--- src/rtl/sync_fifo_param_if.sv ---
//------------------------------------------------------------------------------
// sync_fifo_param_if
//
// Handshake and status bundle between a single-clock FIFO and the logic
// around it.
//
// Modports:
//   master : producer/consumer side. Drives wr_en, wdata, rd_en (and err_clr)
//            and observes data plus status.
//   slave  : FIFO side. Mirror image of master.
//
// Signals:
//   wr_en, wdata                    write request and data
//   rd_en                           read request
//   rdata, rvalid                   registered read data and its strobe
//   full, empty                     occupancy extremes
//   almost_full, almost_empty       threshold flags
//   count                           fill level, 0..2**ADDRESS_SIZE
//   overflow, underflow, err_clr    sticky error flags and their clear;
//                                   present only when FIFO_ERR_FLAGS_EN
//                                   is defined
//------------------------------------------------------------------------------
interface sync_fifo_param_if #(
    parameter int DATA_WIDTH   = 8,
    parameter int ADDRESS_SIZE = 4
);
    logic                    wr_en;
    logic [DATA_WIDTH-1:0]   wdata;
    logic                    rd_en;
    logic [DATA_WIDTH-1:0]   rdata;
    logic                    rvalid;
    logic                    full;
    logic                    empty;
    logic                    almost_full;
    logic                    almost_empty;
    logic [ADDRESS_SIZE:0]   count;
`ifdef FIFO_ERR_FLAGS_EN
    logic                    overflow;
    logic                    underflow;
    logic                    err_clr;

    modport master (
        output wr_en, wdata, rd_en, err_clr,
        input  rdata, rvalid, full, empty, almost_full, almost_empty, count,
               overflow, underflow
    );

    modport slave (
        input  wr_en, wdata, rd_en, err_clr,
        output rdata, rvalid, full, empty, almost_full, almost_empty, count,
               overflow, underflow
    );
`else
    modport master (
        output wr_en, wdata, rd_en,
        input  rdata, rvalid, full, empty, almost_full, almost_empty, count
    );

    modport slave (
        input  wr_en, wdata, rd_en,
        output rdata, rvalid, full, empty, almost_full, almost_empty, count
    );
`endif
endinterface

--- src/rtl/sync_fifo_param.sv ---
//------------------------------------------------------------------------------
// sync_fifo_param
//
// Parametrised single-clock FIFO. Holds 2**ADDRESS_SIZE words of DATA_WIDTH
// bits, uses extra-bit read/write pointers to tell full from empty, reports
// the fill level and almost-full/almost-empty thresholds, and returns read
// data through a register with a one-cycle rvalid strobe.
//
// Ports:
//   clk    : clock, all state updates on the rising edge
//   rst_n  : asynchronous active-low reset
//   fifo   : sync_fifo_param_if.slave
//              wr_en/wdata   write request, accepted when not full
//              rd_en         read request, accepted when not empty
//              rdata/rvalid  read data, updated on the accepting edge;
//                            rvalid is high for the cycle after that edge
//              full/empty/almost_full/almost_empty/count  status
//              overflow/underflow/err_clr  sticky error flags (optional)
//
// Build option:
//   FIFO_ERR_FLAGS_EN  when defined, adds sticky overflow/underflow flags
//                      cleared by err_clr. When undefined, rejected requests
//                      are silently ignored.
//------------------------------------------------------------------------------
module sync_fifo_param #(
    parameter int DATA_WIDTH    = 8,
    parameter int ADDRESS_SIZE  = 4,
    parameter int AFULL_THRESH  = 14,
    parameter int AEMPTY_THRESH = 2
) (
    input  logic             clk,
    input  logic             rst_n,
    sync_fifo_param_if.slave fifo
);

    localparam int DEPTH = 2 ** ADDRESS_SIZE;
    localparam logic [ADDRESS_SIZE:0] AFULL_LVL  = (ADDRESS_SIZE+1)'(AFULL_THRESH);
    localparam logic [ADDRESS_SIZE:0] AEMPTY_LVL = (ADDRESS_SIZE+1)'(AEMPTY_THRESH);

    logic [DATA_WIDTH-1:0]   mem [DEPTH];
    logic [ADDRESS_SIZE:0]   w_ptr;
    logic [ADDRESS_SIZE:0]   r_ptr;
    logic [ADDRESS_SIZE:0]   level;
    logic [DATA_WIDTH-1:0]   rdata_q;
    logic                    rvalid_q;
    logic                    full_w;
    logic                    empty_w;
    logic                    wr_accept;
    logic                    rd_accept;

    // Status is a pure function of the registered pointers, so no request
    // input reaches a flag combinationally.
    assign empty_w = (w_ptr == r_ptr);
    assign full_w  = (w_ptr[ADDRESS_SIZE-1:0] == r_ptr[ADDRESS_SIZE-1:0]) &&
                     (w_ptr[ADDRESS_SIZE] != r_ptr[ADDRESS_SIZE]);
    // Modular subtraction gives the true level even after pointer wrap.
    assign level   = w_ptr - r_ptr;

    assign wr_accept = fifo.wr_en && !full_w;
    assign rd_accept = fifo.rd_en && !empty_w;

    // Pointer stage
    always_ff @(posedge clk or negedge rst_n) begin
        if (!rst_n) begin
            w_ptr <= '0;
            r_ptr <= '0;
        end else begin
            if (wr_accept) w_ptr <= w_ptr + 1'b1;
            if (rd_accept) r_ptr <= r_ptr + 1'b1;
        end
    end

    // Storage stage; contents are not reset, the pointers alone define what
    // is valid.
    always_ff @(posedge clk) begin
        if (wr_accept) mem[w_ptr[ADDRESS_SIZE-1:0]] <= fifo.wdata;
    end

    // Read register stage
    always_ff @(posedge clk or negedge rst_n) begin
        if (!rst_n) begin
            rdata_q  <= '0;
            rvalid_q <= 1'b0;
        end else begin
            rvalid_q <= rd_accept;
            if (rd_accept) rdata_q <= mem[r_ptr[ADDRESS_SIZE-1:0]];
        end
    end

    assign fifo.rdata        = rdata_q;
    assign fifo.rvalid       = rvalid_q;
    assign fifo.full         = full_w;
    assign fifo.empty        = empty_w;
    assign fifo.count        = level;
    assign fifo.almost_full  = (level >= AFULL_LVL);
    assign fifo.almost_empty = (level <= AEMPTY_LVL);

`ifdef FIFO_ERR_FLAGS_EN
    logic overflow_q;
    logic underflow_q;

    // Sticky error stage; a new error on the clearing edge takes priority.
    always_ff @(posedge clk or negedge rst_n) begin
        if (!rst_n) begin
            overflow_q  <= 1'b0;
            underflow_q <= 1'b0;
        end else begin
            if (fifo.wr_en && full_w)  overflow_q  <= 1'b1;
            else if (fifo.err_clr)     overflow_q  <= 1'b0;
            if (fifo.rd_en && empty_w) underflow_q <= 1'b1;
            else if (fifo.err_clr)     underflow_q <= 1'b0;
        end
    end

    assign fifo.overflow  = overflow_q;
    assign fifo.underflow = underflow_q;
`endif

endmodule

--- src/flat_wrapper.sv ---
// flat-port wrapper written by rule: the top's interface ports become plain ports
module sync_fifo_param_flat 
#(
    parameter int DATA_WIDTH    = 8,
    parameter int ADDRESS_SIZE  = 4,
    parameter int AFULL_THRESH  = 14,
    parameter int AEMPTY_THRESH = 2
)
  (clk, rst_n, fifo_wr_en, fifo_wdata, fifo_rd_en, fifo_rdata, fifo_rvalid, fifo_full, fifo_empty, fifo_almost_full, fifo_almost_empty, fifo_count);
  sync_fifo_param_if #(.DATA_WIDTH(DATA_WIDTH), .ADDRESS_SIZE(ADDRESS_SIZE)) fifo_i ();
  input  logic clk;
  input  logic rst_n;
  input wire logic [$bits(fifo_i.wr_en)-1:0] fifo_wr_en;
  input wire logic [$bits(fifo_i.wdata)-1:0] fifo_wdata;
  input wire logic [$bits(fifo_i.rd_en)-1:0] fifo_rd_en;
  output wire logic [$bits(fifo_i.rdata)-1:0] fifo_rdata;
  output wire logic [$bits(fifo_i.rvalid)-1:0] fifo_rvalid;
  output wire logic [$bits(fifo_i.full)-1:0] fifo_full;
  output wire logic [$bits(fifo_i.empty)-1:0] fifo_empty;
  output wire logic [$bits(fifo_i.almost_full)-1:0] fifo_almost_full;
  output wire logic [$bits(fifo_i.almost_empty)-1:0] fifo_almost_empty;
  output wire logic [$bits(fifo_i.count)-1:0] fifo_count;
  assign fifo_i.wr_en = fifo_wr_en;
  assign fifo_i.wdata = fifo_wdata;
  assign fifo_i.rd_en = fifo_rd_en;
  assign fifo_rdata = fifo_i.rdata;
  assign fifo_rvalid = fifo_i.rvalid;
  assign fifo_full = fifo_i.full;
  assign fifo_empty = fifo_i.empty;
  assign fifo_almost_full = fifo_i.almost_full;
  assign fifo_almost_empty = fifo_i.almost_empty;
  assign fifo_count = fifo_i.count;
  sync_fifo_param #(.DATA_WIDTH(DATA_WIDTH), .ADDRESS_SIZE(ADDRESS_SIZE), .AFULL_THRESH(AFULL_THRESH), .AEMPTY_THRESH(AEMPTY_THRESH)) u_core (.clk(clk), .rst_n(rst_n), .fifo(fifo_i));
endmodule
--- config.mk ---
export PLATFORM = asap7
export DESIGN_NAME = sync_fifo_param_flat
export DESIGN_NICKNAME = d
export VERILOG_FILES = /design/src/rtl/sync_fifo_param_if.sv /design/src/rtl/sync_fifo_param.sv /design/src/flat_wrapper.sv
export SDC_FILE = /design/constraint.sdc
export NUM_CORES = 1
export LEC_CHECK = 0
export ABC_AREA = 1
export BUFFER_PORTS_ARGS = -buffer_cell BUFx4_ASAP7_75t_R
export CAP_MARGIN = 0
export CORE_ASPECT_RATIO = 2
export CORE_MARGIN = 1.2
export CORE_UTILIZATION = 55
export CORNER = TC
export CTS_BUF_LIST = BUFx8_ASAP7_75t_R
export DETAILED_ROUTE_END_ITERATION = 8
export HOLD_SLACK_MARGIN = 12.0
export PLACE_DENSITY = 0.86
export REMOVE_ABC_BUFFERS = 1
export SKIP_LAST_GASP = 1
export SLEW_MARGIN = 10
export SYNTH_ARGS = -nofsm -noshare
export SYNTH_HDL_FRONTEND = slang
export SYNTH_SLANG_ARGS = --single-unit
export TNS_END_PERCENT = 1
--- constraint.sdc ---
# times in ps, capacitances in fF
create_clock -name clk -period 380 [get_ports clk]
set_input_delay 76 -clock clk [delete_from_list [all_inputs] [get_ports clk]]
set_output_delay 76 -clock clk [all_outputs]
set_load 3 [all_outputs]
--- asap7_excerpts/config.mk ---
# Some lines of asap7/config.mk
# The design's config.mk overrides what is set with ?=.
export DONT_USE_CELLS          = *x1p*_ASAP7* *xp*_ASAP7*
export DONT_USE_CELLS          += SDF* ICG*
export PLACE_DENSITY ?= 0.60
export MIN_ROUTING_LAYER       ?= M2
export MIN_CLK_ROUTING_LAYER   ?= M4
export MAX_ROUTING_LAYER       ?= M7
--- asap7_excerpts/tech.lef ---
# Some lines of asap7/lef/asap7_tech_1x_201209.lef
LAYER M1
  TYPE ROUTING ;
  DIRECTION VERTICAL ;
  PITCH 0.036 ;
  WIDTH 0.018 ;
END M1
LAYER M2
  TYPE ROUTING ;
  DIRECTION HORIZONTAL ;
  WIDTH 0.018 ;
  PITCH 0.045 0.036 ;
END M2
LAYER M3
  TYPE ROUTING ;
  DIRECTION VERTICAL ;
  PITCH 0.036 ;
  WIDTH 0.018 ;
END M3
LAYER M4
  TYPE ROUTING ;
  DIRECTION HORIZONTAL ;
  PITCH 0.048 ;
  WIDTH 0.024 ;
END M4
LAYER M5
  TYPE ROUTING ;
  DIRECTION VERTICAL ;
  PITCH 0.048 ;
  WIDTH 0.024 ;
END M5
LAYER M6
  TYPE ROUTING ;
  DIRECTION HORIZONTAL ;
  PITCH 0.064 ;
  WIDTH 0.032 ;
END M6
LAYER M7
  TYPE ROUTING ;
  DIRECTION VERTICAL ;
  PITCH 0.064 ;
  WIDTH 0.032 ;
  TYPE ROUTING ;
  DIRECTION VERTICAL ;
END M7
# Some lines of asap7/lef/asap7sc7p5t_28_R_1x_220121a.lef
SITE asap7sc7p5t
  CLASS CORE ;
  SIZE 0.054 BY 0.270 ;
END asap7sc7p5t
--- asap7_excerpts/setRC.tcl ---
# Some lines of asap7/setRC.tcl
# Resistance in kohm and capacitance in fF, per um of wire. Final timing uses extracted values instead.
set_layer_rc -layer M2 -resistance 4.62311E-02 -capacitance 1.84542E-01
set_layer_rc -layer M3 -resistance 3.63251E-02 -capacitance 1.53955E-01
set_layer_rc -layer M4 -resistance 2.03083E-02 -capacitance 1.89434E-01
set_layer_rc -layer M5 -resistance 1.93005E-02 -capacitance 1.71593E-01
set_layer_rc -layer M6 -resistance 1.18619E-02 -capacitance 1.76146E-01
set_layer_rc -layer M7 -resistance 1.25311E-02 -capacitance 1.47030E-01
set_wire_rc -signal -resistance 3.23151E-02 -capacitance 1.73323E-01
set_wire_rc -clock -resistance 5.13971E-02 -capacitance 1.44549E-01
--- asap7_excerpts/cells.lib ---
/* Parts of the Liberty data used for synthesis and timing (excerpt, values as in the source).
   Cells: for some kinds of gate, the type with the most instances after synthesis of the first run.
   It also covers part of the worst setup path after layout of the first run. Delay tables are given
   for some arcs of that path, cut to the rows and columns near its slews and loads. Where several
   tables fit an arc's edges, the slowest sets its delay; tables that set no delay on this path are
   left out. Units and nominal conditions, the same in each file, are given once. Other cells,
   attributes and tables are omitted. */
/* asap7/lib/NLDM/asap7sc7p5t_AO_RVT_TT_nldm_211120.lib.gz */
library (asap7sc7p5t_AO_RVT_TT_nldm_211120) {
  delay_model : table_lookup;
  capacitive_load_unit (1,ff);
  leakage_power_unit : "1pW";
  time_unit : "1ps";
  voltage_unit : "1V";
  nom_temperature : 25;
  nom_voltage : 0.7;
  operating_conditions (PVT_0P7V_25C) {
    process : 1;
    temperature : 25;
    voltage : 0.7;
  }
  lu_table_template (delay_template_7x7_x1) {
    variable_1 : input_net_transition;
    variable_2 : total_output_net_capacitance;
  }
  cell (AOI22x1_ASAP7_75t_R) {
    area : 0.1458;
    pin (Y) {
      direction : output;
      function : "(!A1 * !B1) + (!A1 * !B2) + (!A2 * !B1) + (!A2 * !B2)";
      timing () {
        related_pin : "A1";
        timing_sense : negative_unate;
        timing_type : combinational;
        when : "(A2 * !B1 * B2)";
        cell_fall (delay_template_7x7_x1) {
          index_1 ("5, 10, 20");
          index_2 ("0.72, 1.44");
          values ( \
            "7.95651, 10.1109", \
            "9.10115, 11.2783", \
            "10.8789, 13.3839" \
          );
        }
      }
    }
    pin (A1) {
      direction : input;
      capacitance : 1.07125;
      rise_capacitance : 1.07125;
      fall_capacitance : 1.05369;
    }
    pin (A2) {
      direction : input;
      capacitance : 1.20547;
      rise_capacitance : 1.20541;
      fall_capacitance : 1.20547;
    }
    pin (B1) {
      direction : input;
      capacitance : 0.977455;
      rise_capacitance : 0.977455;
      fall_capacitance : 0.976512;
    }
    pin (B2) {
      direction : input;
      capacitance : 1.12135;
      rise_capacitance : 1.10734;
      fall_capacitance : 1.12135;
    }
  }
}
/* asap7/lib/NLDM/asap7sc7p5t_INVBUF_RVT_TT_nldm_220122.lib.gz */
library (asap7sc7p5t_INVBUF_RVT_TT_nldm_211120) {
  lu_table_template (delay_template_7x7_x1) {
    variable_1 : input_net_transition;
    variable_2 : total_output_net_capacitance;
  }
  cell (BUFx6f_ASAP7_75t_R) {
    area : 0.1458;
    pin (Y) {
      direction : output;
      function : "A";
      timing () {
        related_pin : "A";
        timing_sense : positive_unate;
        timing_type : combinational;
        cell_fall (delay_template_7x7_x1) {
          index_1 ("10, 20, 40");
          index_2 ("2.88, 5.76");
          values ( \
            "17.6858, 19.9362", \
            "21.2604, 23.4789", \
            "27.2737, 29.6023" \
          );
        }
      }
    }
    pin (A) {
      direction : input;
      capacitance : 1.20287;
      rise_capacitance : 1.20169;
      fall_capacitance : 1.20287;
    }
  }
  cell (INVx1_ASAP7_75t_R) {
    area : 0.04374;
    leakage_power () {
      value : 51.1588;
    }
    pin (Y) {
      direction : output;
      function : "!A";
    }
    pin (A) {
      direction : input;
      capacitance : 0.619928;
      rise_capacitance : 0.619928;
      fall_capacitance : 0.619647;
    }
  }
}
/* asap7/lib/NLDM/asap7sc7p5t_SEQ_RVT_TT_nldm_220123.lib */
library (asap7sc7p5t_SEQ_RVT_TT_nldm_220123) {
  lu_table_template (delay_template_7x7) {
    variable_1 : input_net_transition;
    variable_2 : total_output_net_capacitance;
  }
  cell (DFFASRHQNx1_ASAP7_75t_R) {
    area : 0.37908;
    pin (QN) {
      direction : output;
      function : "IQN";
      timing () {
        related_pin : "CLK";
        timing_sense : non_unate;
        timing_type : rising_edge;
        cell_fall (delay_template_7x7) {
          index_1 ("10, 20");
          index_2 ("1.44, 2.88");
          values ( \
            "59.8579, 68.9454", \
            "63.2169, 72.3062" \
          );
        }
      }
    }
    pin (CLK) {
      direction : input;
      capacitance : 0.462899;
      rise_capacitance : 0.462899;
      fall_capacitance : 0.461096;
    }
    pin (D) {
      direction : input;
      capacitance : 0.561679;
      rise_capacitance : 0.561679;
      fall_capacitance : 0.558755;
    }
    pin (RESETN) {
      direction : input;
      capacitance : 0.73979;
      rise_capacitance : 0.73979;
      fall_capacitance : 0.737324;
    }
    pin (SETN) {
      direction : input;
      capacitance : 1.07945;
      rise_capacitance : 1.07724;
      fall_capacitance : 1.07945;
    }
    ff (IQN,IQNN) {
      clear : "!SETN";
      clocked_on : "CLK";
      next_state : "!D";
      preset : "!RESETN";
    }
  }
  cell (DFFHQNx1_ASAP7_75t_R) {
    area : 0.2916;
    leakage_power () {
      value : 229.737;
    }
    pin (QN) {
      direction : output;
      function : "IQN";
    }
    pin (CLK) {
      direction : input;
      capacitance : 0.474736;
      rise_capacitance : 0.474467;
      fall_capacitance : 0.474736;
    }
    pin (D) {
      direction : input;
      capacitance : 0.558822;
      rise_capacitance : 0.558822;
      fall_capacitance : 0.555706;
    }
    ff (IQN,IQNN) {
      clocked_on : "CLK";
      next_state : "!D";
    }
  }
}
/* asap7/lib/NLDM/asap7sc7p5t_SIMPLE_RVT_TT_nldm_211120.lib.gz */
library (asap7sc7p5t_SIMPLE_RVT_TT_nldm_211120) {
  lu_table_template (delay_template_7x7_x1) {
    variable_1 : input_net_transition;
    variable_2 : total_output_net_capacitance;
  }
  cell (FAx1_ASAP7_75t_R) {
    area : 0.20412;
    pin (CON) {
      direction : output;
      function : "(!A * !B) + (!A * !CI) + (!B * !CI)";
      timing () {
        related_pin : "CI";
        timing_sense : negative_unate;
        timing_type : combinational;
        when : "(!A * B)";
        cell_rise (delay_template_7x7_x1) {
          index_1 ("10, 20, 40");
          index_2 ("0.72, 1.44, 2.88");
          values ( \
            "20.0723, 25.8776, 37.3081", \
            "23.0903, 28.9828, 40.3977", \
            "29.4827, 35.5839, 47.0042" \
          );
        }
      }
    }
    pin (SN) {
      direction : output;
      function : "(A * B * !CI) + (A * !B * CI) + (!A * B * CI) + (!A * !B * !CI)";
    }
    pin (A) {
      direction : input;
      capacitance : 1.82696;
      rise_capacitance : 1.82329;
      fall_capacitance : 1.82696;
    }
    pin (B) {
      direction : input;
      capacitance : 1.99671;
      rise_capacitance : 1.99586;
      fall_capacitance : 1.99671;
    }
    pin (CI) {
      direction : input;
      capacitance : 1.49446;
      rise_capacitance : 1.4923;
      fall_capacitance : 1.49446;
    }
  }
  cell (NAND2x1_ASAP7_75t_R) {
    area : 0.08748;
    leakage_power () {
      value : 91.2355;
    }
    pin (Y) {
      direction : output;
      function : "(!A) + (!B)";
    }
    pin (A) {
      direction : input;
      capacitance : 0.990183;
      rise_capacitance : 0.990183;
      fall_capacitance : 0.953971;
    }
    pin (B) {
      direction : input;
      capacitance : 0.990331;
      rise_capacitance : 0.988843;
      fall_capacitance : 0.990331;
    }
  }
  cell (NOR2x2_ASAP7_75t_R) {
    area : 0.1458;
    pin (Y) {
      direction : output;
      function : "(!A * !B)";
      timing () {
        related_pin : "B";
        timing_sense : negative_unate;
        timing_type : combinational;
        cell_fall (delay_template_7x7_x1) {
          index_1 ("20, 40, 80");
          index_2 ("1.44, 2.88");
          values ( \
            "11.8038, 14.945", \
            "15.4181, 19.7415", \
            "20.3562, 26.1443" \
          );
        }
      }
    }
    pin (A) {
      direction : input;
      capacitance : 1.93079;
      rise_capacitance : 1.86264;
      fall_capacitance : 1.93079;
    }
    pin (B) {
      direction : input;
      capacitance : 2.05083;
      rise_capacitance : 2.05083;
      fall_capacitance : 2.04352;
    }
  }
  cell (XOR2x2_ASAP7_75t_R) {
    area : 0.16038;
    pin (Y) {
      direction : output;
      function : "(A * !B) + (!A * B)";
      timing () {
        related_pin : "A";
        timing_sense : negative_unate;
        timing_type : combinational;
        when : "B";
        cell_rise (delay_template_7x7_x1) {
          index_1 ("20, 40");
          index_2 ("1.44, 2.88");
          values ( \
            "37.0541, 40.8184", \
            "42.2355, 46.0374" \
          );
        }
      }
    }
    pin (A) {
      direction : input;
      capacitance : 0.920837;
      rise_capacitance : 0.839147;
      fall_capacitance : 0.920837;
    }
    pin (B) {
      direction : input;
      capacitance : 0.972031;
      rise_capacitance : 0.972031;
      fall_capacitance : 0.964337;
    }
  }
}
Word level (Yosys, flattened, before mapping)
Memories as Yosys holds them, arrays and structs flattened. A register that Yosys moved wholly into a read port is not among the register bits.
Cells that the tools add are included.
W data, S select, Z words.

storage, ports and cells
  register bits after elaboration = 11
  bits in writable memories = 128
  output and inout port bits = 18
  memories kept = 1

memory list
  name        depth  bits a word  read ports  clocked after Yosys merged registers in  write ports  line                   source
  u_core.mem  16     8            1           1                                        1            sync_fifo_param.sv:40  logic [DATA_WIDTH-1:0] mem [DEPTH];

cells by class
  add/sub/neg operators = 3
  $lt $le $gt $ge = 2
  equality and inequality tests = 3
  mux-type cells = 2
  reductions and logical operators = 6

operators by type and width
  cell                   count
  $add A5 B1 Y5 const B  2
  $eq A5 B5 Y1           1
  $ge A5 B4 Y1 const B   1
  $le A5 B2 Y1 const B   1
  $sub A5 B5 Y5          1
  $eq A4 B4 Y1           1
  $logic_and A1 B1 Y1    3
  $logic_not A1 Y1       3
  $mux W1                2
  $ne A1 B1 Y1           1

Depth between registers and ports, before layout
Gate-level depths: netlist of the first run.

  depth after elaboration = 6
  gate-level depth with buffers = 9

Worst setup path after synthesis of the first run
Ideal clock, no wire load.

  kind = flip-flop to output port
  from = reg u_core.r_ptr[1]
  to = out fifo_almost_full
  data arrival time = 329.2 ps
  data required time = 304.0 ps
  setup slack = -25.2 ps
  stages on the path, launching flop included = 7
  buffers on the path = 2
  cells stage by stage = DFFASRHQNx1 -> BUFx3 -> INVx1 -> BUFx2 -> FAx1 -> AND2x2 -> AO21x1

between the ends
  cells in the longest elaborated chain, start to end = 2

RTL lines
  element                  line                   source
  from (decl)              sync_fifo_param.sv:42  logic [ADDRESS_SIZE:0] r_ptr;
  from (signal assigned)   sync_fifo_param.sv:69  if (rd_accept) r_ptr <= r_ptr + 1'b1;
  $sub A5 B5 Y5            sync_fifo_param.sv:57  assign level = w_ptr - r_ptr;
  named net fifo_count[1]  flat_wrapper.sv:22     output wire logic [$bits(fifo_i.count)-1:0] fifo_count;
  $ge A5 B4 Y1             sync_fifo_param.sv:95  assign fifo.almost_full = (level >= AFULL_LVL);
  to (decl)                flat_wrapper.sv:20     output wire logic [$bits(fifo_i.almost_full)-1:0] fifo_almost_full;

The timed path passes the listed nets, and every way through them passes these cells.

Worst setup path after layout of the first run
  from = reg u_core.w_ptr[0]
  to = out fifo_almost_full

between the ends
  cells in the longest elaborated chain, start to end = 2

RTL lines
  element                 line                   source
  from (decl)             sync_fifo_param.sv:41  logic [ADDRESS_SIZE:0] w_ptr;
  from (signal assigned)  sync_fifo_param.sv:68  if (wr_accept) w_ptr <= w_ptr + 1'b1;
  $sub A5 B5 Y5           sync_fifo_param.sv:57
  $ge A5 B4 Y1            sync_fifo_param.sv:95

Every way passes these cells.

The excerpt's cells in the synthesized netlist of the first run
instances and area
  cell              count  total area (um2)
  NAND2x1           168    14.697
  INVx1             141    6.167
  DFFHQNx1          128    37.325
  DFFASRHQNx1       19     7.203
  XOR2x2            13     2.085
  BUFx6f            11     1.604
  NOR2x2            9      1.312
  AOI22x1           2      0.292
  FAx1              1      0.204
  other types (24)  568    64.823
  all cells         1060   135.711

Cell delays on the worst setup path of the routed design of the first run
With extracted wires. A load is pins plus wire; the timer also models wire resistance, so a delay can differ from the table's value at that load.

start of the path
  kind = flip-flop to output port
  clock arrival at the launching flip-flop = 63.2 ps

arcs
  cell         pins       transitions   input wire delay (ps)  input slew (ps)  fanout  output load (fF)  arc delay (ps)  arrival at the output (ps)
  DFFASRHQNx1  CLK -> QN  rise -> fall  0.0                    16.5             2       2.08              66.0            129.2
  INVx2        A -> Y     fall -> rise  0.2                    33.1             2       3.36              19.2            148.7
  NOR2x2       B -> Y     rise -> fall  0.6                    23.3             2       2.66              15.1            164.3
  FAx1         CI -> CON  fall -> rise  0.4                    21.6             2       1.72              31.7            196.4
  AO21x1       B -> Y     rise -> rise  0.1                    51.5             1       1.25              26.5            223.1
  AOI22x1      A1 -> Y    rise -> fall  0.1                    16.2             1       1.38              12.3            235.5
  XOR2x2       A -> Y     fall -> rise  0.1                    27.4             1       1.28              38.5            274.2
  INVx2        A -> Y     rise -> fall  0.1                    12.1             3       2.75              10.1            284.3
  AO21x1       B -> Y     fall -> fall  0.4                    12.4             1       1.35              25.3            310.0
  BUFx6f       A -> Y     fall -> fall  0.1                    14.1             1       3.15              19.3            329.4

end of the path
  data arrival time = 329.6 ps
  data required time = 304.0 ps
  setup slack = -25.6 ps

==> impl_summary.txt, run 1 <==
----------------------------------------------------
[Placed design]
  Buffers on Ports ... 29
  Post-Place Cells ... 1221
  Half-perimeter wire length after placement ... 1.92 mm
  Gpl congestion ... 0.572
  Standard cell area after detailed placement ... approximately 140 um2

[Power]
  Pwr Density ... between 20000 and 25000 mW/mm2
  PnR Total Power ... 0.00324 W
  Peak ir drop on the vdd network ... 14.8 mV
  Standby leakage power ... 105 nW

[Global route]
  Maximum number of pins on one net before global-route repair ... 34
  Sum of overflow across all layers after global routing ... 0
  Via count of the first global-routing pass ... ~8400
  Wire length of the first global-routing pass ... 4.23 mm
  All-layer global routing usage ... 10.1%

[Drt]
  Vias post-DR ... 8682
  Post-route antenna net violation count ... 0
  Routed vias/inst ... 6.90
  Drt first-iter violations ... 115
  Drt pass-1 iters ... 4
  Final wirelength ... 2.67 mm
  DRC viols ... 0
  Wire length per cell ... 2.12 um

[Floorplanning]
  Count of boundary I/O pins ... 30
  Die area ... between 300 and 400 um2
  Core footprint ... 241 um2
  Die H ... 24.6 um
  Starting density of the core ... around 56%
  Number of cell rows ... between 80 and 90
  X dimension of the die ... between 10 and 15 um

[Synth]
  Number of distinct library cell variants in the gate-level netlist after synthesis ... 33
  Warning count from the yosys run ... 1
  Flip-flop and latch count after synthesis ... 147
  Syn Std Cell Area ... approximately 140 um2
  Post-synthesis instance total ... between 1000 and 1500
  Top post-synthesis cells by area ... DFFHQNx1_ASAP7_75t_R, NAND3x1_ASAP7_75t_R, NAND2x1_ASAP7_75t_R
  Fraction of the yosys area taken by sequential cells ... 32.8%
  Post-synthesis cell type with the largest combined area ... DFFHQNx1_ASAP7_75t_R
  Synthesized area per cell ... roughly 0.13 um2
  Area share of the leading cell type in the synthesized netlist ... 27.5%

[Finish]
  Layout filler cell count ... 1166
  Growth of design area from synthesis to finish ... 6.33%
  Number of nets in the layout ... around 1100
  Share of cells above drive strength 1 ... 19.1%
  Most frequent standard cell in the layout excluding fill and tap cells ... NAND2x1_ASAP7_75t_R
  Count of inserted antenna diode cells ... 0
  Most used cells in the layout excluding fill and tap cells ... NAND2x1_ASAP7_75t_R, INVx1_ASAP7_75t_R, DFFHQNx1_ASAP7_75t_R
  Count of placed standard cells in the final layout, fillers left out ... between 1000 and 1500
  Final standard cell area without fillers ... ~140 um2

[Timing]
  Max_slew headroom ... 59.0%
  Setup total negative slack ... -93.7 ps
  Final setup violation count ... 6
  Fin crit period ... slightly above 400 ps
  Total count of hold-check failures in the final report ... 0
  Actual transition at the worst max-transition pin ... 131 ps
  RSZ-0062 raised after global routing ... true
  WHS ... roughly 17 ps
  Fin crit share ... 107%
  Final worst setup slack ... -25.6 ps
  Final Slew Violations ... 0
  Upper clock frequency limit ... 2470 MHz
  Final Skew ... 5.61 ps

[Worst setup path]
  End of the worst register-to-register path ... u_core.mem[0][2]
  Req. time, crit path ... between 300 and 400 ps
  Largest fanout of any net on the critical path ... 3
  Worst reg-to-reg setup slack ... ~23 ps
  Worst Path Class, Setup ... register to primary output
  Setup crit start kind ... register
  Endpoint type of the worst setup path ... primary output
  Reg-to-reg startpoint ... u_core.r_ptr[0]
  Depth of the worst register-to-register path ... 9
  Arrival time at the worst endpoint ... roughly 330 ps

[Run status]
  Failing checks ... setup timing
  Result of the run ... finished, violations left

[Clocking]
  CTS Root Buffer Type ... BUFx8_ASAP7_75t_R
  Clock tree sinks ... 147
  Inserted Clock Buffers ... 17
  Insertion delay of the later-clocked pin in the worst-skew pair ... 65 ps
  TritonCTS clock tree ... done
  Count of hold-fix buffers inserted at cts ... 0
  Maximum clock insertion buffer count ... 2
  Clock transition time at the flip-flop clock pins of the worst setup and hold paths ... 17 ps
  H-tree levels ... 4

[Job]
  Max-cap violations ... 0

[Worst hold path]
  Kind of path behind the tightest hold check ... input port to asynchronous set/reset pin

----------------------------------------------------
## power by group
| part | internal, W | switching, W |
|---|---|---|
| logic | 0.000757 | 0.00114 |
| clock network | 0.000179 | 0.000172 |
| registers | 0.000865 | 0.000135 |
## kinds of logic (layout without fill, tap and decap cells)
family                     count (synthesis)  count (layout)  share of synthesized area [%]
DFF                                      147             147                           32.8
AOI/OAI and AO/OA                        285             285                           22.8
buffers and inverters                    231             249                           11.2
xor gates and xnor gates                  20              20                           2.36
other                                      1              19                         0.0322
and+or+nand+nor                          374             374                           30.6
adders and majority gates                  2               2                          0.247
## worst max-delay path by stage
stage	startpoint	to	slack (ps)	cells after the start
floorplan	u_core.r_ptr[0]	u_core.r_ptr[4]	-346	5
global placement	u_core.w_ptr[0]	fifo_almost_full	13	9
detailed placement	u_core.w_ptr[0]	fifo_almost_full	10	9
CTS	u_core.w_ptr[0]	fifo_almost_full	-29	9
global route	u_core.w_ptr[0]	fifo_almost_full	-34	9
finish	u_core.w_ptr[0]	fifo_almost_full	-26	9
## what timing repair did
item / CTS / global route
gates resized for setup: 7 / 0
pin swaps: 3 / 2
setup buffers: 4 / 1
setup endpoints to repair: 6 / 6
## per-stage QoR
stage | setup slack, ps | util [%]
after floorplan | -346 | -
after global placement | 12.5 | 57.9
after detailed placement | 9.86 | 57.9
after CTS | -29.2 | 59.9
after global routing | -34.3 | 59.9
final | -25.6 | 59.9
## Yosys cell counts, drive strengths merged
cell type and n:
INV 145, NOR3 1, AOI211 6, XNOR2 7, XOR2 13, NAND3 104, AND3 7, TIEHI 1
OA21 35, MAJ 1, AO21 81, NAND2 176, AOI22 2, DFFHQN 128, OR2 5, AND2 21
FA 1, AOI21 31, NOR2 36, AO22 7, OAI21 123, OR3 24, BUF 86, DFFASRHQN 19
## per-layer routing
layer	up-vias	track usage, %	wire [um]
M3	410	25.2	1650
M2	4821	18.8	773
M1	3421	-	-
M4	30	1.75	206
M6	0	0	0
M7	-	0	0
M5	0	1.95	36
## cell type report
cell class	instances	area, um2	area share (%)
inverters	145	6.47	4.49
multi-input cells	681	76.0	52.7
flip-flops and latches	147	44.5	30.9
clock buffers	19	3.32	2.30
clock inverters	13	0.846	0.586
tie cells	19	0.831	0.576
well taps	162	4.72	3.27
repair buffers	72	7.55	5.23
## registers in the layout, indices dropped and copies added, names as in the netlist
| signal | count |
|---|---|
| u_core.fifo.rvalid | 1 |
| u_core.w_ptr | 5 |
| u_core.fifo.rdata | 8 |
| u_core.r_ptr | 5 |
| u_core.mem | 128 |
## critical path: stages, from the launching register on
cell                     delay [ps]
DFFASRHQNx1_ASAP7_75t_R          66
INVx2_ASAP7_75t_R                19
NOR2x2_ASAP7_75t_R               15
FAx1_ASAP7_75t_R                 32
AO21x1_ASAP7_75t_R               27
AOI22x1_ASAP7_75t_R              12
XOR2x2_ASAP7_75t_R               39
INVx2_ASAP7_75t_R                10
AO21x1_ASAP7_75t_R               25
BUFx6f_ASAP7_75t_R               19
Power figures use the tool's default switching activity.
==> run 2, diff against run 1 <==
--- a/config.mk
+++ b/config.mk
@@ -6,7 +6,6 @@
 export NUM_CORES = 1
 export LEC_CHECK = 0
 export ABC_AREA = 1
-export BUFFER_PORTS_ARGS = -buffer_cell BUFx4_ASAP7_75t_R
 export CAP_MARGIN = 0
 export CORE_ASPECT_RATIO = 2
 export CORE_MARGIN = 1.2
@@ -14,8 +13,9 @@
 export CORNER = TC
 export CTS_BUF_LIST = BUFx8_ASAP7_75t_R
 export DETAILED_ROUTE_END_ITERATION = 8
+export DONT_BUFFER_PORTS = 1
 export HOLD_SLACK_MARGIN = 12.0
-export PLACE_DENSITY = 0.86
+export PLACE_DENSITY = 0.85
 export REMOVE_ABC_BUFFERS = 1
 export SKIP_LAST_GASP = 1
 export SLEW_MARGIN = 10
==> impl_summary.txt, run 2 (synthesis results as in run 1) <==
----------------------------------------------------
[Floorplanning]
  Count of boundary I/O pins ... 30 (unchanged)
  Core footprint ... 241 um2 (unchanged)
  Die area ... 332 um2 (unchanged)
  X dimension of the die ... 13.5 um (unchanged)
  Starting density of the core ... 56.3% (unchanged)
  Number of cell rows ... 81 (unchanged)
  Die H ... 24.6 um (unchanged)

[Power]
  Peak ir drop on the vdd network ... 16.6 mV (+12%)
  Pwr Density ... 22500 mW/mm2 (about the same)
  Standby leakage power ... 103 nW (-2.4%)

[Global route]
  Wire length of the first global-routing pass ... 4.34 mm (+2.6%)
  All-layer global routing usage ... 10.3% (+0.23 points)
  Sum of overflow across all layers after global routing ... 0 (unchanged)
  Via count of the first global-routing pass ... 8359 (-0.19%)
  Maximum number of pins on one net before global-route repair ... 63 (+85%)

[Timing]
  Total count of hold-check failures in the final report ... 0 (unchanged)
  Actual transition at the worst max-transition pin ... 136 ps (+5.18 ps)
  Max_slew headroom ... 57.4% (-1.6 points)
  Final Skew ... 5.09 ps (-0.523 ps)
  Upper clock frequency limit ... 2580 MHz (+4.8%)
  Fin crit share ... 102% (-4.9 points)
  Final Slew Violations ... 0 (unchanged)
  RSZ-0062 raised after global routing ... true
  Fin crit period ... 387 ps (-18.7 ps)
  Final worst setup slack ... -6.99 ps (+18.7 ps)
  WHS ... 16.3 ps (-0.503 ps)
  Final setup violation count ... 2 (-4)

[Drt]
  Post-route antenna net violation count ... 0 (unchanged)
  Final wirelength ... 2.74 mm (+2.7%)
  Vias post-DR ... 8702 (+0.23%)
  Routed vias/inst ... 7.02 (+1.8%)
  Drt first-iter violations ... 129 (+12%)
  Wire length per cell ... 2.21 um (+4.2%)
  DRC viols ... 0 (unchanged)
  Drt pass-1 iters ... 4 (unchanged)

[Clocking]
  TritonCTS clock tree ... done
  H-tree levels ... 4 (unchanged)
  Clock transition time at the flip-flop clock pins of the worst setup and hold paths ... 17 ps (about the same)
  Clock tree sinks ... 147 (unchanged)
  CTS Root Buffer Type ... BUFx8_ASAP7_75t_R
  Maximum clock insertion buffer count ... 2 (unchanged)
  Insertion delay of the later-clocked pin in the worst-skew pair ... 65 ps (about the same)
  Inserted Clock Buffers ... 17 (unchanged)

[Finish]
  Number of nets in the layout ... 1077 (-1.7%)
  Growth of design area from synthesis to finish ... 4.81%
  Share of cells above drive strength 1 ... 18.1% (-0.96 points)
  Count of inserted antenna diode cells ... 0 (unchanged)
  Count of placed standard cells in the final layout, fillers left out ... 1239 (-1.5%)
  Footprint of the flip-flops and latches ... 44.5 um2 (unchanged)
  Most frequent standard cell in the layout excluding fill and tap cells ... NAND2x1_ASAP7_75t_R
  Number of flip-flops under the largest register name ... 128 (unchanged)
  Most used cells in the layout excluding fill and tap cells ... NAND2x1_ASAP7_75t_R, INVx1_ASAP7_75t_R, DFFHQNx1_ASAP7_75t_R
  Layout filler cell count ... 1195 (+2.5%)
  Multi-input gate area in the final layout ... 76.0 um2 (about the same)

[Placed design]
  Buffers on Ports ... 0 (-100%)
  Half-perimeter wire length after placement ... 1.95 mm (+1.2%)
  Gpl congestion ... 0.585 (+2.3%)
  Post-Place Cells ... 1198 (-1.9%)

[Worst setup path]
  Total stage count of the critical path ... 8 (-1)
  Endpoint type of the worst setup path ... primary output
  Setup crit start kind ... register
  Critical-path cell list ... INVx2 -> NOR2x2 -> FAx1 -> AO21x1 -> AOI22x1 -> XOR2x2 -> INVx2 -> AO21x2
  Arrival time at the worst endpoint ... 311 ps (-19 ps)
  Timing endpoint of the critical path ... fifo_almost_full
  Number of buffers and inverters on the critical path ... 2 (-1)
  Worst reg-to-reg setup slack ... 3 ps (-20 ps)
  Worst Path Class, Setup ... register to primary output
  Most used cell along the critical path ... INVx2_ASAP7_75t_R
  Slowest library cell on the worst path ... DFFASRHQNx1_ASAP7_75t_R
  Peak per-stage delay on the critical path ... 67 ps (about the same)
  Reg-to-reg startpoint ... u_core.r_ptr[0]
  Req. time, crit path ... 304 ps (about the same)
  Depth of the worst register-to-register path ... 9 (unchanged)
  Cell family contributing the most delay on the critical path ... compound AO/OA/AOI/OAI gates
  Largest fanout of any net on the critical path ... 3 (unchanged)
  End of the worst register-to-register path ... u_core.mem[12][2]
  Critical path origin ... u_core.w_ptr[0]

[Run status]
  Failing checks ... setup timing
  Result of the run ... finished, violations left

[Worst hold path]
  Kind of path behind the tightest hold check ... input port to register

[Job]
  Max-cap violations ... 0 (unchanged)

----------------------------------------------------
## run 2: cell count changes in the layout (fill, tap and decap cells not counted), moves of 2 or more
cell,before,now
BUFx10_ASAP7_75t_R,0,2
BUFx3_ASAP7_75t_R,29,41
BUFx4_ASAP7_75t_R,28,0
BUFx6f_ASAP7_75t_R,14,9
INVx1_ASAP7_75t_R,140,136
INVx4_ASAP7_75t_R,2,5
## run 2: per-stage QoR
step                TNS (ps)  setup WS (ps)  cell area, um2  utilization [%]  power, W
global placement           0           26.8             137             56.9   0.00280
floorplan             -32595           -346             128                -   0.00252
CTS                    -15.7          -9.48             142             59.0   0.00320
finish                 -12.3          -6.99             142             59.0   0.00320
global route            -176          -19.5             142             59.0   0.00331
detailed placement         0           20.9             137             56.9   0.00282
## run 2: metal layers
metal	track usage, %	wire length [um]
M3	25.0	1650
M6	0	0
M7	0	0
M4	2.24	243
M5	2.20	46
M2	19.5	804
## run 2: area by class of cell
class	instances	area share, %
Tap cell	162	3.32
Multi-Input combinational cell	681	53.5
Clock buffer	18	2.21
Tie cell	19	0.584
Timing Repair Buffer	53	3.78
Inverter	145	4.57
Clock inverter	14	0.769
Sequential cell	147	31.3
## run 2: worst min-delay path by stage
stage | to | slack, ps | startpoint | depth (start not counted)
floorplan | u_core.fifo.rdata[0] | 55 | rst_n | 0
CTS | u_core.mem[7][6] | 15 | fifo_wdata[6] | 2
detailed placement | u_core.fifo.rdata[5] | 55 | rst_n | 0
global placement | u_core.fifo.rdata[5] | 55 | rst_n | 0
global route | u_core.mem[7][6] | 13 | fifo_wdata[6] | 2
finish | u_core.mem[1][2] | 16 | fifo_wdata[2] | 2
## run 2: repair_timing
action	in CTS	in global routing
endpoints found under the hold margin	19	0
pin swaps	3	2
gates resized for setup	9	0
setup buffers	8	0
setup endpoints to repair	5	21
hold buffers	1	0
## run 2: power by group
part | switching (W) | internal, W | leakage (nW)
Sequential | 0.000131 | 0.000864 | 32.6
Clock | 0.000184 | 0.000175 | 5.50
Combinational | 0.00113 | 0.000716 | 64.7
Total | 0.00145 | 0.00176 | 103
==> run 3, diff against run 2 <==
--- a/config.mk
+++ b/config.mk
@@ -15,7 +15,7 @@
 export DETAILED_ROUTE_END_ITERATION = 8
 export DONT_BUFFER_PORTS = 1
 export HOLD_SLACK_MARGIN = 12.0
-export PLACE_DENSITY = 0.85
+export PLACE_DENSITY = 0.73
 export REMOVE_ABC_BUFFERS = 1
 export SKIP_LAST_GASP = 1
 export SLEW_MARGIN = 10
==> impl_summary.txt, run 3 (synthesis results as in run 1) <==
----------------------------------------------------
[Drt]
  Post-route antenna net violation count ... 0 (unchanged)
  Wire length per cell ... 2.27 um (+2.7%)
  Routed vias/inst ... 7.05 (+0.33%)
  M4 Wirelength ... 214 um (-12%)
  Routed length on M3 ... 1.68 mm (+1.9%)
  Drt pass-1 iters ... 3 (-1)
  Drt first-iter violations ... 147 (+14%)
  Final wirelength ... 2.82 mm (+2.7%)
  DRC viols ... 0 (unchanged)
  Vias post-DR ... 8724 (+0.25%)
  Wl on M2 ... 877 um (+9.1%)

[Timing]
  RSZ-0062 raised after global routing ... true
  Final worst setup slack ... -6.94 ps (+0.0534 ps)
  Actual transition at the worst max-transition pin ... 141 ps (+4.42 ps)
  Upper clock frequency limit ... 2580 MHz (about the same)
  Max_slew headroom ... 56.0% (-1.4 points)
  Fin crit share ... 102% (about the same)
  Final setup violation count ... 2 (unchanged)
  Final Slew Violations ... 0 (unchanged)
  Final Skew ... 5.16 ps (+0.0652 ps)
  Total count of hold-check failures in the final report ... 0 (unchanged)
  Fin crit period ... 387 ps (-0.0534 ps)

[Finish]
  Growth of design area from synthesis to finish ... 4.76% (about the same)
  Most used cells in the layout excluding fill and tap cells ... NAND2x1_ASAP7_75t_R, INVx1_ASAP7_75t_R, DFFHQNx1_ASAP7_75t_R
  Count of placed standard cells in the final layout, fillers left out ... 1238 (-0.081%)
  Post-Route Utilization ... 59.0% (about the same)
  Number of flip-flops under the largest register name ... 128 (unchanged)
  Share of cells above drive strength 1 ... 17.8% (-0.26 points)
  Layout filler cell count ... 1354 (+13%)
  Count of inserted antenna diode cells ... 0 (unchanged)
  Most frequent standard cell in the layout excluding fill and tap cells ... NAND2x1_ASAP7_75t_R
  Number of nets in the layout ... 1076 (-0.093%)

[Worst setup path]
  Arrival time at the worst endpoint ... 311 ps (about the same)
  Setup crit start kind ... register
  Req. time, crit path ... 304 ps (about the same)
  Endpoint type of the worst setup path ... primary output
  Critical path origin ... u_core.w_ptr[0]
  Largest fanout of any net on the critical path ... 3 (unchanged)
  Worst Path Class, Setup ... register to primary output
  Reg-to-reg startpoint ... u_core.r_ptr[0]

[Floorplanning]
  Core footprint ... 241 um2 (unchanged)
  Count of boundary I/O pins ... 30 (unchanged)
  Starting density of the core ... 56.3% (unchanged)
  X dimension of the die ... 13.5 um (unchanged)
  Die H ... 24.6 um (unchanged)
  Number of cell rows ... 81 (unchanged)
  Die area ... 332 um2 (unchanged)

[Power]
  Pwr Density ... 22400 mW/mm2 (-0.38%)
  Switching share of power ... 45.0% (-0.17 points)
  Standby leakage power ... 103 nW (about the same)
  Peak ir drop on the vdd network ... 19.3 mV (+16%)
  Proportion of power drawn by flip-flops and latches ... 31.1% (about the same)
  Clock power frac ... 10.8% (-0.4 points)
  Design internal power ... 0.00175 W (-0.11%)
  Power spent charging and discharging nets ... 0.00143 W (-0.81%)
  Combinational share of power ... 58.1% (+0.4 points)

[Clocking]
  H-tree levels ... 4 (unchanged)
  Clock tree sinks ... 147 (unchanged)
  Maximum clock insertion buffer count ... 2 (unchanged)
  Inserted Clock Buffers ... 17 (unchanged)
  CTS Root Buffer Type ... BUFx8_ASAP7_75t_R
  TritonCTS clock tree ... done
  Clock transition time at the flip-flop clock pins of the worst setup and hold paths ... 18 ps (about the same)
  Insertion delay of the later-clocked pin in the worst-skew pair ... 65 ps (about the same)

[Global route]
  Maximum number of pins on one net before global-route repair ... 64 (+1.6%)
  Via count of the first global-routing pass ... 8224 (-1.6%)
  Sum of overflow across all layers after global routing ... 0 (unchanged)
  All-layer global routing usage ... 10.4% (+0.16 points)
  Wire length of the first global-routing pass ... 4.33 mm (-0.23%)

[Placed design]
  Post-Place Cells ... 1196 (-0.17%)
  Gpl congestion ... 0.601 (+2.7%)
  Buffers on Ports ... 0 (unchanged)
  Half-perimeter wire length after placement ... 1.95 mm (about the same)
  Worst slack, placed ... 27.3 ps (+6.40 ps)

[Run status]
  Failing checks ... setup timing
  Result of the run ... finished, violations left

[Worst hold path]
  Hold path start ... fifo_wdata[6]
  Kind of path behind the tightest hold check ... input port to register

[Job]
  Max-cap violations ... 0 (unchanged)

----------------------------------------------------
-- run 3: layout make-up --
type,count,area (um2),share of cell area (%)
multi-input combinational,681,76.0,53.5
inverter,145,6.49,4.56
clock buffer,18,3.15,2.22
tie,19,0.831,0.585
sequential,147,44.5,31.3
tap,162,4.72,3.32
clock inverter,14,0.889,0.626
timing repair buffer,52,5.53,3.89
-- run 3: power groups by stage --
| stage | logic (W) | registers, W | clock network (W) |
|---|---|---|---|
| 2_1_floorplan | 0.00147 | 0.00105 | 0 |
| 3_3_place_gp | 0.00180 | 0.00101 | 0 |
| 3_5_place_dp | 0.00181 | 0.00102 | 0 |
| 4_1_cts | 0.00184 | 0.000993 | 0.000347 |
| 5_1_grt | 0.00193 | 0.00100 | 0.000360 |
| 6_report | 0.00185 | 0.000991 | 0.000345 |
-- run 3: path summary, 6_finish.rpt --
| path | to | slack (ps) | cells after the start |
|---|---|---|---|
| hold / removal | u_core.mem[15][6] | 17 | 2 |
| setup / recovery | fifo_almost_full | -7 | 8 |
| max in group asynchronous | u_core.fifo.rdata[7] | 327 | 1 |
| hold reg to reg | u_core.mem[12][3] | 62 | 3 |
| min in group asynchronous | u_core.fifo.rdata[0] | 21 | 1 |
| setup reg to reg | u_core.fifo.rdata[3] | 3 | 10 |
-- run 3: layer usage --
| layer | up-vias | share of wire, % | track usage (%) |
|---|---|---|---|
| M1 | 3381 | - | - |
| M2 | 4920 | 31 | 19.8 |
| M3 | 383 | 60 | 25.5 |
| M4 | 40 | 7.6 | 2.17 |
| M5 | 0 | 1.6 | 2.30 |
| M6 | 0 | 0 | 0 |
| M7 | - | 0 | 0 |
-- run 3: stage by stage --
stage               total power [W]  cell area [um2]  TNS (ps)  hold slack (ps)
detailed placement          0.00283              137         0             55.3
CTS                         0.00318              142     -24.3             15.0
finish                      0.00319              142     -10.6             17.0
floorplan                   0.00252              128    -32595             54.8
global placement            0.00281              137         0             55.3
global route                0.00329              142     -50.4             14.5
-- run 3: repair_timing --
action / in CTS / in global routing
hold endpoints to repair: 19 / 0
gates resized for setup: 4 / 1
setup buffers: 6 / 3
setup endpoints to repair: 4 / 4
pin swaps: 3 / 2
hold buffers: 1 / 0
-- run 3: critical path, stage by stage (launching register included) --
cell and delay, ps:
DFFASRHQNx1_ASAP7_75t_R 65, INVx2_ASAP7_75t_R 18, NOR2x2_ASAP7_75t_R 14, FAx1_ASAP7_75t_R 31, AO21x1_ASAP7_75t_R 26, AOI22x1_ASAP7_75t_R 12, XOR2x2_ASAP7_75t_R 38, INVx2_ASAP7_75t_R 10
AO21x2_ASAP7_75t_R 31
